**src/rtl/eu_dispatch.sv**
```systemverilog
// rtl/eu_dispatch.sv - execution-unit dispatch: collect two operands, then issue to the ALU
//
// Pulls the head entry from the instruction queue and waits for both of its operands
// to arrive from the prepop stage. It then holds a stable issue request to the ALU
// until the ALU accepts it.
//
// Ports:
//   clk, reset                      clock; asynchronous active-high reset
//   iq_valid_i, iq_instr_i          iqueue head entry
//   iq_pop_o                        one-cycle pop pulse on ALU acceptance
//   op0/op1_data_i, _success_i      operand data and per-cycle valid
//   flush_i                         synchronous flush back to IDLE
//   alu_valid_o, alu_ready_i        issue handshake
//   alu_instr_o, alu_op0/op1_o      latched instruction and operands
//   stall_cnt_o                     saturating count of cycles spent in COLLECT
module eu_dispatch #(
  parameter int  EU_IDX              = 0,
  parameter int  STALL_W             = 8,
  parameter type type_iqueue_entry   = logic [31:0],
  parameter type type_exec_unit_data = logic [31:0]
) (
  input  logic               clk,
  input  logic               reset,
  input  logic               iq_valid_i,
  input  type_iqueue_entry   iq_instr_i,
  output logic               iq_pop_o,
  input  type_exec_unit_data op0_data_i,
  input  type_exec_unit_data op1_data_i,
  input  logic               op0_success_i,
  input  logic               op1_success_i,
  input  logic               flush_i,
  output logic               alu_valid_o,
  input  logic               alu_ready_i,
  output type_iqueue_entry   alu_instr_o,
  output type_exec_unit_data alu_op0_o,
  output type_exec_unit_data alu_op1_o,
  output logic [STALL_W-1:0] stall_cnt_o
);

  // EU_IDX only labels the instance; a negative index has nothing to build.
  if (EU_IDX < 0) begin : g_no_eu_idx
  end

  typedef enum logic [1:0] {
    IDLE    = 2'd0,
    COLLECT = 2'd1,
    ISSUE   = 2'd2
  } state_t;

  state_t             state_q, state_n;
  logic               got0_q, got1_q;
  logic               cap0, cap1;
  logic [STALL_W-1:0] stall_q;

  // A captured flag holds its data: later success pulses are dropped.
  assign cap0 = (state_q == COLLECT) && op0_success_i && !got0_q;
  assign cap1 = (state_q == COLLECT) && op1_success_i && !got1_q;

  always_comb begin
    state_n = state_q;
    case (state_q)
      IDLE:    if (iq_valid_i) state_n = COLLECT;
      // Uses this cycle's captures so same-cycle arrivals still issue next cycle.
      COLLECT: if ((got0_q || op0_success_i) && (got1_q || op1_success_i)) state_n = ISSUE;
      ISSUE:   if (alu_ready_i) state_n = IDLE;
      default: state_n = IDLE;
    endcase
    if (flush_i) state_n = IDLE;
  end

  always_ff @(posedge clk or posedge reset) begin
    if (reset) begin
      state_q     <= IDLE;
      got0_q      <= 1'b0;
      got1_q      <= 1'b0;
      stall_q     <= '0;
      alu_instr_o <= '0;
      alu_op0_o   <= '0;
      alu_op1_o   <= '0;
    end else begin
      state_q <= state_n;
      if (flush_i) begin
        got0_q  <= 1'b0;
        got1_q  <= 1'b0;
        stall_q <= '0;
      end else begin
        case (state_q)
          IDLE: begin
            if (iq_valid_i) begin
              alu_instr_o <= iq_instr_i;
              got0_q      <= 1'b0;
              got1_q      <= 1'b0;
              stall_q     <= '0;
            end
          end
          COLLECT: begin
            if (cap0) begin
              alu_op0_o <= op0_data_i;
              got0_q    <= 1'b1;
            end
            if (cap1) begin
              alu_op1_o <= op1_data_i;
              got1_q    <= 1'b1;
            end
            if (state_n == COLLECT && stall_q != {STALL_W{1'b1}})
              stall_q <= stall_q + STALL_W'(1);
          end
          default: ;
        endcase
      end
    end
  end

  assign alu_valid_o = (state_q == ISSUE);
  // Flush wins over acceptance: the entry stays in the iqueue.
  assign iq_pop_o    = alu_valid_o && alu_ready_i && !flush_i;
  assign stall_cnt_o = stall_q;

endmodule

```
**config.mk**
```make
export PLATFORM = ihp-sg13g2
export DESIGN_NAME = eu_dispatch
export DESIGN_NICKNAME = d
export VERILOG_FILES = /design/src/rtl/eu_dispatch.sv
export SDC_FILE = /design/constraint.sdc
export NUM_CORES = 1
export LEC_CHECK = 0
export ABC_CLOCK_PERIOD_IN_PS = 2600
export BUFFER_PORTS_ARGS = -buffer_cell sg13g2_buf_2
export CAP_MARGIN = 20
export CORE_MARGIN = 24
export CORE_UTILIZATION = 48
export CTS_CLUSTER_DIAMETER = 30
export DETAILED_ROUTE_END_ITERATION = 16
export GPL_ROUTABILITY_DRIVEN = 0
export HOLD_SLACK_MARGIN = 0.06
export PLACE_DENSITY = 0.88
export SLEW_MARGIN = 25
export SYNTH_ARGS = -nofsm -noshare
export SYNTH_HDL_FRONTEND = slang
export SYNTH_SLANG_ARGS = --single-unit
```
**constraint.sdc**
```tcl
create_clock -name clk -period 2.6 [get_ports clk]
set_clock_uncertainty 0.2 [all_clocks]
set_input_delay 0 -clock clk [delete_from_list [all_inputs] [get_ports clk]]
set_output_delay 0 -clock clk [all_outputs]
set_load 0.02 [all_outputs]
```
# Word-level counts from Yosys, hierarchy flattened

Cells that the tools add are included.

Add/subtract/negate cells: 1
Equality and inequality tests: 8
Multiplexer cells: 16
Bitwise operators: 1
Reductions and logical operators: 21

Operators by type and width:

| operator              | number |
|---|---|
| $mux W8               | 3 |
| $reduce_and A3 Y1     | 6 |
| $pmux W8 S2           | 1 |
| $ne A3 B3 Y1 const B  | 3 |
| $add A8 B1 Y8 const B | 1 |
| $logic_and A1 B1 Y1   | 8 |
| $mux W2               | 4 |
| $ne A8 B8 Y1 const B  | 1 |
| $pmux W2 S3           | 1 |
| $mux W1               | 5 |
| $eq A2 B1 Y1 const B  | 2 |
| $pmux W1 S2           | 2 |
| $logic_not A1 Y1      | 3 |
| $ne A3 B2 Y1 const B  | 1 |
| $reduce_bool A3 Y1    | 1 |
| $eq A2 B2 Y1 const B  | 1 |
| $logic_not A2 Y1      | 1 |
| $logic_or A1 B1 Y1    | 2 |
| $not A1 Y1            | 1 |

Flip-flop bits (word level): 108
Input bits: 103
Output and inout bits: 106
Word-level logic and storage cells: 54

# Longest topological paths before layout

Gate-level depths: netlist of the first run.

Word-level depth: 10
Gate-level depth with buffers: 6
Mapped depth without buffers: 5

# Worst setup path after synthesis of the first run

OpenSTA, ideal clock, no wires.

Kind: register -> register
Start: reg stall_q[0], in the netlist stall_cnt_o[0]
End: reg stall_q[4], in the netlist stall_cnt_o[4]
Setup time: 0.118 ns
Data arrival time: 1.000 ns
Slack: 1.282 ns
Stages on the path, launching flop included: 7
Period minus slack after synthesis: 1.318 ns
Cells stage by stage: dfrbpq_1 and4_1 nand4_1 nand3_1 buf_2 and2_1 a21o_1

Word-level cells in the longest chain between the ends: 4

RTL lines:

| what                                                  | line     | RTL |
|---|---|---|
| from (decl)                                           | 53       | `logic [STALL_W-1:0] stall_q;` |
| from (signal assigned)                                | 106      | `stall_q <= stall_q + STALL_W'(1);` |
| $add A8 B1 Y8 / $ne A8 B8 Y1 (equally long branches)  | 106, 105 |  |
| $mux W8 / $logic_and A1 B1 Y1 (equally long branches) | 105      | `if (state_n == COLLECT && stall_q != {STALL_W{1'b1}})` |
| $pmux W8 S2 / $ne A3 B2 Y1 (equally long branches)    | -        |  |
| $mux W8 / $reduce_and A3 Y1 (equally long branches)   | -        |  |

Several ways; a longest one is shown, not always the timed one. The select of a mux whose other input is x is not followed.
A chain may end at the register's enable or synchronous reset.

# Worst setup path after layout of the first run

Start: reg state_q[0]
End: reg alu_op0_o[15] (netlist bit)

Word-level cells in the longest chain between the ends: 4

RTL lines:

| what                             | line   | RTL |
|---|---|---|
| from (decl)                      | 50     | `state_t state_q, state_n;` |
| from (signal assigned)           | 81     | `state_q <= state_n;` |
| $eq A2 B1 Y1 *                   | 56, 87 |  |
| $logic_and A1 B1 Y1 (2 in a row) | 56     | `assign cap0 = (state_q == COLLECT) && op0_success_i && !got0_q;` |
| $reduce_and A3 Y1 (no line) *    | -      |  |
| to (signal assigned)             | 98     | `alu_op0_o <= op0_data_i;` |
| to (decl)                        | 35     | `output type_exec_unit_data alu_op0_o,` |

Every way passes the cells marked *; elsewhere a longest branch is shown, timed or not.

==> impl_metrics.yaml, run 1 <==
logic_synthesis:
  syn_area_per_cell_um2: 28.2
  ys_warn_count: 1
  synth-seq-cells: 108
  yosysSeqAreaShare_pct: 67.7
  synth_area_um2: 7810
  syn-instance-count: 277
  syn-num-nets: 380
  ys_types: 28
floorplan:
  io_pins: 209
  taps: 0
  coreArea_um2: 15900
  die_area_um2: 30800
  die_h_um: 176
  die_x_um: 176
  start_util_pct: 49.2
  placementRows: 33
route:
  ant_nets: 0
  drc_errors: 0
  wire_per_inst_um: 35.9
  wirelength_um: 27300
  drtIter0Drc: 343
  via_per_inst: 5.75
  top_layer: "Metal4"
  vias: 4384
  first_pass_iters: 4
  wl_metal2_um: 16200
  wl_metal3_um: 9350
  dr_wl_metal4_um: 1770
grt:
  grt_pass1_wl_um: 30500
  grt_max_degree: 17
  gr-total-overflow: 0
  antenna_found_initial: 0
  grt_usage_pct: 9.15
  grt_pass1_vias: 3687
critical_path:
  cp_max_fo: 8
  required_ps: 2620
  cp.arrival_ps: 2040
  start_kind: "register"
  worstPathCellList: "nor2b_2, nor2b_2, nand2_2, nor2_2, buf_1, mux2_1, dlygate4sd3_1"
  path_delay_family: "buffers and inverters"
  crit_path_top_delay_cell: "dlygate4sd3_1"
  crit_buf_inv: 2
  cp_slowest_stage_delay_ps: 400
  crit_top_cell: "nor2b_2"
  crit_type: "register to register"
  end_kind: "register"
clocking:
  clock_sinks: 108
  cts_buffers: 17
  cts_resized: 0
  clock_latency_ps: 340
  cts_tree: "built"
  root_buffer: "buf_4"
  cts_max_level: 4
  cts_buffer_depth: 2
  clk_pin_slew_ps: 40
power_and_ir_drop:
  leakage_nw: 294
  power_frac_comb_pct: 29.5
  p_clk_share_pct: 15.8
  power.density_nw_per_um2: 400
  power.switching_w: 0.00129
  power_frac_seq_pct: 54.7
  sw_frac_of_total_pct: 23.1
  power.internal_w: 0.00430
  max-vdd-ir-drop_uv: 3990
job:
  cap_viol_max_count: 0
timing:
  finalCriticalPeriod_ps: 2020
  rsz0062_at_grt: "false"
  fin_crit_sh_pct: 77.7
  fin_setup_tns_ps: 0
  max_freq_mhz: 495
  drv_fanout: 1
  slew_violations: 0
  final-setup-viol-count: 0
  slew-limit-headroom_pct: 85.7
  fin_hold_ws_ps: -336
  tightest_slew_ps: 359
  hold_violations: 22
run_status:
  violations: "hold timing, fanout limit"
  status: "complete, but fails checks"
final_layout:
  final_common_cell: "dlygate4sd3_1"
  nFillCells: 409
  final_cell_mix: "dlygate4sd3_1, buf_2, dfrbpq_1, mux2_1, buf_1"
  fin_cells: 762
  final_core_utilization_pct: 88.2
  finalNetCount: 863
  areaGrowthSynthToFinish_pct: 79.2
  drive_gt1_share_pct: 30.6
  antenna_cells: 0
min_path:
  min_path_type: "primary input to register"
place:
  dpl.hpwl_um: 15400
  portBuffers: 208
  place_inst: 506
-- layer usage --
layer | GRT usage, % | vias to the layer above
Metal1 | - | 2035
Metal2 | 26.1 | 2148
Metal3 | 12.1 | 201
Metal4 | 0 | 0
Metal5 | 0 | -
-- final timing paths --
check                               start            end  slack [ps]  cells after the start
max in group asynchronous           reset   alu_op1_o[8]        1570                      5
min reg2reg                        got1_q         got1_q         120                      2
max reg2reg                    state_q[0]  alu_op0_o[15]         580                      7
max                            state_q[0]  alu_op0_o[15]         580                      7
min                        op0_data_i[18]  alu_op0_o[18]        -340                      2
min in group asynchronous           reset  alu_op0_o[28]        -170                      2
-- stage by stage --
step | hold WS (ps) | setup WS (ps) | area (um^2) | power [W]
floorplan | -144 | 337 | 7810 | 0.00361
global placement | -12.1 | 1040 | 9750 | 0.00411
detailed placement | -10.3 | 963 | 9750 | 0.00415
CTS | -353 | 668 | 11900 | 0.00521
global route | -359 | 457 | 14000 | 0.00579
finish | -336 | 579 | 14000 | 0.00560
-- synthesized netlist by cell type (all sizes together) --
cell type,number,area (um^2)
dfrbpq,108,5290
and4,1,14.5
nand2b,5,45.4
a22oi,2,21.7
nand4,1,10.9
nand2,9,68.9
inv,5,27.2
nand3,5,45.4
xor2,1,14.5
nor4,1,10.9
xnor2,1,14.5
or2,3,27.2
a21oi,5,45.4
nand3b,1,12.7
a21o,5,63.5
buf,10,178
nor3,2,25.4
mux2,96,1750
nor2,6,50.8
and2,2,18.1
nor2b,3,34.5
o21ai,5,45.4
-- layout make-up --
| class | count | area (um^2) | share of cell area, % |
|---|---|---|---|
| Timing Repair Buffer | 474 | 5950 | 42.5 |
| Sequential cell | 108 | 5290 | 37.8 |
| Multi-Input combinational cell | 154 | 2320 | 16.5 |
| Clock buffer | 17 | 392 | 2.80 |
| Inverter | 5 | 27.2 | 0.194 |
| Clock inverter | 4 | 21.8 | 0.156 |
-- cell families after synthesis --
| group | count (synthesis) | share of synthesized area (%) |
|---|---|---|
| DFF | 108 | 67.7 |
| and+or+nand+nor | 39 | 4.67 |
| AOI/OAI and AO/OA | 17 | 2.25 |
| buffers and inverters | 15 | 2.62 |
| xor gates and xnor gates | 2 | 0.372 |
| muxes | 96 | 22.3 |
-- sequential cells by signal, summed over array words and instances (netlist names) --
| signal | flops |
|---|---|
| got1_q | 1 |
| got0_q | 1 |
| state_q | 2 |
| alu_op1_o | 32 |
| alu_instr_o | 32 |
| alu_op0_o | 32 |
| stall_cnt_o | 8 |
-- power groups by stage --
stage,Clock [W],Combinational (W),Sequential (W)
after floorplan,0,0.000310,0.00330
after global placement,0,0.00108,0.00303
after detailed placement,0,0.00110,0.00305
after CTS,0.000869,0.00132,0.00303
after global routing,0.000955,0.00174,0.00310
final,0.000882,0.00165,0.00306
-- timing repair --
action / in CTS / in global routing
setup buffers: 0 / 0
hold buffers: 107 / 128
hold endpoints to repair: 117 / 76
No activity file was read; power rests on OpenSTA's default activity.
==> inputs of run 2 (changes only) <==
- ABC_AREA: unset -> 1
- ABC_CLOCK_PERIOD_IN_PS: 2600 -> 1900
- clock period: 2.6 -> 1.9 ns (I/O delays scaled with it)
==> run 2 against run 1 <==
Against the previous run:
- clock power grew 38%
- core utilization shrank 1.3 points
- die area is essentially flat
- sequential cell count is the same
- maximum frequency grew 13%
- non-clock buffer count shrank 14
- combinational power grew 16%
- sequential power grew 37%
- critical path type unchanged
- the flow finishes with violations (fanout limit)
- first-iteration DRC count shrank 37%
- area after synthesis is essentially flat
==> impl_metrics.yaml, run 2 <==
run_status:
  status: "complete, but fails checks"
  violations: "fanout limit"
place:
  portBuffers: 208
  dpl.hpwl_um: 15700
  place_inst: 527
route:
  wirelength_um: 26700
  wl_metal2_um: 15900
  wire_per_inst_um: 34.9
  ant_nets: 0
  via_per_inst: 5.66
  drc_errors: 0
  first_pass_iters: 4
  vias: 4319
  drtIter0Drc: 216
  wl_metal3_um: 9750
  dr_wl_metal4_um: 1030
final_layout:
  final_common_cell: "dlygate4sd3_1"
  final_core_utilization_pct: 87.0
  reg_top3: "alu_instr_o: 32 flops, alu_op0_o: 32 flops, alu_op1_o: 32 flops"
  finalNetCount: 864
  antenna_cells: 0
  nFillCells: 408
  final_cell_mix: "dlygate4sd3_1, buf_2, dfrbpq_1, mux2_1, buf_1"
  areaGrowthSynthToFinish_pct: 76.5
  fin_cells: 763
  drive_gt1_share_pct: 30.7
critical_path:
  cp_slowest_stage_delay_ps: 370
  worstPathCellList: "nand3_1, nor3_2, nand4_1, nand2_2, nand2_2, nand2_1, dlygate4sd3_1, nand2_1"
  reg2reg_slack_ps: 110
  crit_type: "register to register"
  start_kind: "register"
  r2r_start: "stall_cnt_o[0]"
  crit_path_top_delay_cell: "dlygate4sd3_1"
  end_kind: "register"
  reg2reg_to: "stall_cnt_o[1]"
  required_ps: 1920
  reg2reg_depth: 8
  cp.arrival_ps: 1810
  cp_max_fo: 6
power_and_ir_drop:
  max-vdd-ir-drop_uv: 6690
  power.density_nw_per_um2: 529
  leakage_nw: 309
floorplan:
  die_x_um: 176
  start_util_pct: 49.3
  taps: 0
  die_area_um2: 30800
  coreArea_um2: 15900
  placementRows: 33
  die_h_um: 176
  io_pins: 209
min_path:
  min_path_type: "register to register"
  min_to: "alu_op1_o[2]"
  hp-start: "alu_op1_o[2]"
  min_path_cells: 1
logic_synthesis:
  synth-seq-cells: 108
  yosysMostFrequentCell: "dfrbpq_1"
  syn-instance-count: 294
  synth_area_leaders: "dfrbpq_1, mux2_1, nand3_1"
  syn-num-nets: 397
  ys_top_cells_by_count: "dfrbpq_1, mux2_1, inv_1, nand2_1, nand3_1"
  yosysSeqAreaShare_pct: 67.7
  ys_warn_count: 1
  yosysTopAreaCellShare_pct: 67.7
  ys_types: 22
  syn_area_per_cell_um2: 26.6
  synth_area_leader_cell: "dfrbpq_1"
  synth_area_um2: 7810
  synth_top_flop_cell: "dfrbpq_1"
timing:
  drv_fanout: 1
  hold_violations: 0
  finalCriticalPeriod_ps: 1790
  max_freq_mhz: 557
  slew_violations: 0
  tightest_slew_ps: 399
  slew-limit-headroom_pct: 84.1
  fin_crit_sh_pct: 94.4
  final-setup-viol-count: 0
grt:
  grt_max_degree: 17
  gr-total-overflow: 0
  grt_usage_pct: 9.50
  grt_pass1_wl_um: 31700
  grt_pass1_vias: 3861
  antenna_found_initial: 0
clocking:
  clock_sinks: 108
  cts_buffer_depth: 2
  holdBufCountCts: 111
  root_buffer: "buf_4"
  post-cts-setup-buffer-count: 0
  cts_tree: "built"
  cts_buffers: 17
  clock_latency_ps: 330
  clk_pin_slew_ps: 40
  cts_max_level: 4
  cts_resized: 0
job:
  cap_viol_max_count: 0
==> run 2: per-layer routing <==
| layer | up-vias | global-route usage [%] | share of wire (%) |
|---|---|---|---|
| Metal4 | 0 | 0.0876 | 3.9 |
| Metal2 | 2119 | 26.8 | 60 |
| Metal3 | 147 | 12.7 | 37 |
| Metal1 | 2053 | - | - |
| Metal5 | - | 0 | 0 |
==> run 2: cell families (layout without fill, tap and decap cells) <==
group | Yosys count | after routing | share of synthesized area (%)
and+or+nand+nor | 52 | 52 | 5.92
xor gates and xnor gates | 5 | 5 | 0.929
muxes | 96 | 96 | 22.3
DFF | 108 | 108 | 67.7
buffers and inverters | 28 | 497 | 2.55
AOI/OAI and AO/OA | 5 | 5 | 0.603
==> run 2: metrics by stage <==
step | hold WS (ps) | total power (W) | setup TNS (ps) | worst slack (ps) | instance area [um^2]
6_report | 120 | 0.00730 | 0 | 105 | 13800
4_1_cts | -348 | 0.00704 | 0 | 118 | 12100
3_3_place_gp | -8.05 | 0.00562 | 0 | 406 | 9870
2_1_floorplan | -136 | 0.00491 | 0 | 542 | 7820
5_1_grt | 124 | 0.00754 | -41.1 | -40.5 | 13800
3_5_place_dp | -7.00 | 0.00567 | 0 | 346 | 9870
==> run 2: worst max path at each step <==
stage | startpoint | end | slack, ps | cells past startpoint
finish | stall_cnt_o[0] | stall_cnt_o[1] | 110 | 8
global route | state_q[0] | stall_cnt_o[1] | -40 | 8
CTS | state_q[0] | alu_op0_o[24] | 120 | 8
detailed placement | stall_cnt_o[0] | stall_cnt_o[1] | 350 | 7
global placement | stall_cnt_o[0] | stall_cnt_o[1] | 410 | 7
floorplan | stall_cnt_o[0] | stall_cnt_o[6] | 540 | 6
==> run 2: worst max-delay path: cells and delay by family (launching register included) <==
kind / cells / cell delay, ps
buffers and inverters: 1 / 370
DFF: 1 / 250
and+or+nand+nor: 7 / 870
==> run 2: report_power, final <==
part	switching (W)	internal [W]
clock network	0.000576	0.000643
logic	0.000898	0.00101
registers	0.000261	0.00392
==> run 2: final cells by class <==
cell class | count | area (um^2) | share of cell area [%]
clock inverter | 4 | 21.8 | 0.158
sequential | 108 | 5290 | 38.3
clock buffer | 17 | 392 | 2.84
timing repair buffer | 460 | 5680 | 41.1
inverter | 16 | 90.7 | 0.658
multi-input combinational | 158 | 2320 | 16.8
==> inputs of run 3 (changes only) <==
- ABC_CLOCK_PERIOD_IN_PS: 1900 -> 2000
- clock period: 1.9 -> 2 ns (I/O delays scaled with it)
==> run 3 against run 2 <==
Against the previous run:
- setup slack about the same
- critical endpoint is now alu_op1_o[8]
- cell count increased by 1.2%
- critical path depth decreased by 3
- via count increased by 3.0%
- count of clock-buffer cells in the layout unchanged
- the flow still finishes with violations (fanout limit)
- clock power decreased by 6%
- maximum frequency decreased by 5.3%
- non-clock buffer count increased by 9
- die area unchanged
- sequential share of layout area decreased by 0.32 points
- core utilization increased by 0.73 points
- largest cell class unchanged
==> impl_metrics.yaml, run 3 (synthesis gave the netlist of run 2 again) <==
timing:
  tightest_slew_ps: 492
  fin_hold_ws_ps: 30.3
  slew-limit-headroom_pct: 80.4
  hold_violations: 0
  drv_fanout: 1
  slew_violations: 0
  finalCriticalPeriod_ps: 1890
  final-setup-viol-count: 0
  fin_crit_sh_pct: 94.7
  fin_setup_tns_ps: 0
  worst_slack_ps: 106
  max_freq_mhz: 528
place:
  pre_cts_slack_ps: 418
  dpl.hpwl_um: 15800
  portBuffers: 208
route:
  first_pass_iters: 4
  ant_nets: 0
  via_per_inst: 5.76
  vias: 4447
  drtIter0Drc: 283
  wirelength_um: 27400
  drc_errors: 0
  wire_per_inst_um: 35.5
clocking:
  root_buffer: "buf_4"
  cts_buffers: 17
  cts_resized: 0
  cts_buffer_depth: 2
  cts_max_level: 4
  clock_sinks: 108
  post-cts-setup-buffer-count: 0
  cts_tree: "built"
  clk_pin_slew_ps: 40
  holdBufCountCts: 112
  clock_latency_ps: 330
grt:
  antenna_found_initial: 0
  gr-total-overflow: 0
  grt_pass1_wl_um: 32000
  grt_usage_pct: 9.53
  grt_max_degree: 17
  grt_pass1_vias: 3878
final_layout:
  reg_top3: "alu_instr_o: 32 flops, alu_op0_o: 32 flops, alu_op1_o: 32 flops"
  final_core_utilization_pct: 87.7
  areaGrowthSynthToFinish_pct: 78.0
  drive_gt1_share_pct: 30.4
  finalNetCount: 873
  final_common_cell: "dlygate4sd3_1"
  nFillCells: 407
  antenna_cells: 0
  final_cell_mix: "dlygate4sd3_1, buf_2, dfrbpq_1, mux2_1, buf_1"
critical_path:
  reg2reg_to: "alu_op1_o[8]"
  crit_path_top_delay_cell: "nand4_1"
  reg2reg_slack_ps: 110
  cp.depth: 5
  end_kind: "register"
  crit_type: "register to register"
  worstPathCellList: "nor2b_2, nand4_1, buf_2, mux2_1, dlygate4sd3_1"
  path_delay_family: "buffers and inverters"
  start_kind: "register"
  crit_buf_inv: 2
  cp_max_fo: 8
  reg2reg_depth: 5
  r2r_start: "state_q[0]"
  cp_slowest_stage_delay_ps: 430
  required_ps: 2020
  cp.arrival_ps: 1920
floorplan:
  placementRows: 33
  start_util_pct: 49.3
  die_h_um: 176
  io_pins: 209
  taps: 0
  coreArea_um2: 15900
  die_area_um2: 30800
  die_x_um: 176
run_status:
  status: "complete, but fails checks"
  violations: "fanout limit"
power_and_ir_drop:
  leakage_nw: 302
  max-vdd-ir-drop_uv: 5980
  power.density_nw_per_um2: 502
min_path:
  min_to: "alu_instr_o[6]"
  hp-start: "iq_valid_i"
  min_path_type: "primary input to register"
  min_path_cells: 5
job:
  cap_viol_max_count: 0
run 3: final cells by class:
cell class	count	area (um^2)	area share, %
Multi-Input combinational cell	158	2320	16.7
Clock buffer	17	392	2.82
Timing Repair Buffer	469	5790	41.6
Sequential cell	108	5290	38.0
Inverter	16	90.7	0.652
Clock inverter	4	21.8	0.156
run 3: how the worst max path moves through the flow:
stage	startpoint	to	slack, ps
after floorplan	stall_cnt_o[0]	stall_cnt_o[6]	640
after global placement	state_q[0]	alu_op1_o[28]	530
after detailed placement	stall_cnt_o[1]	stall_cnt_o[3]	420
after CTS	state_q[0]	alu_op1_o[8]	140
after global routing	state_q[0]	alu_op1_o[8]	-10
final	state_q[0]	alu_op1_o[8]	110
run 3: worst reg2reg max path, stage delays in order, from the launching register on:
cell	delay [ps]
dfrbpq_1	210
nor2b_2	160
nand4_1	430
buf_2	260
mux2_1	150
dlygate4sd3_1	380
run 3: per-layer routing:
layer / track usage [%] / vias to the layer above / wire length [um]
Metal1: - / 2067 / -
Metal2: 27.0 / 2202 / 16300
Metal3: 12.8 / 176 / 9770
Metal4: 0 / 2 / 1310
Metal5: 0 / - / 1
run 3: report_power, final:
| group | switching, W | total [W] | internal (W) |
|---|---|---|---|
| Combinational | 0.000860 | 0.00187 | 0.00101 |
| Clock | 0.000538 | 0.00115 | 0.000610 |
| Sequential | 0.000247 | 0.00397 | 0.00372 |
run 3: per-stage QoR:
step / power [W] / cells / cell area, um^2
2_1_floorplan: 0.00466 / 294 / 7820
3_3_place_gp: 0.00534 / 530 / 9890
3_5_place_dp: 0.00539 / 530 / 9890
4_1_cts: 0.00673 / 663 / 12100
5_1_grt: 0.00721 / 772 / 13900
6_report: 0.00698 / 772 / 13900
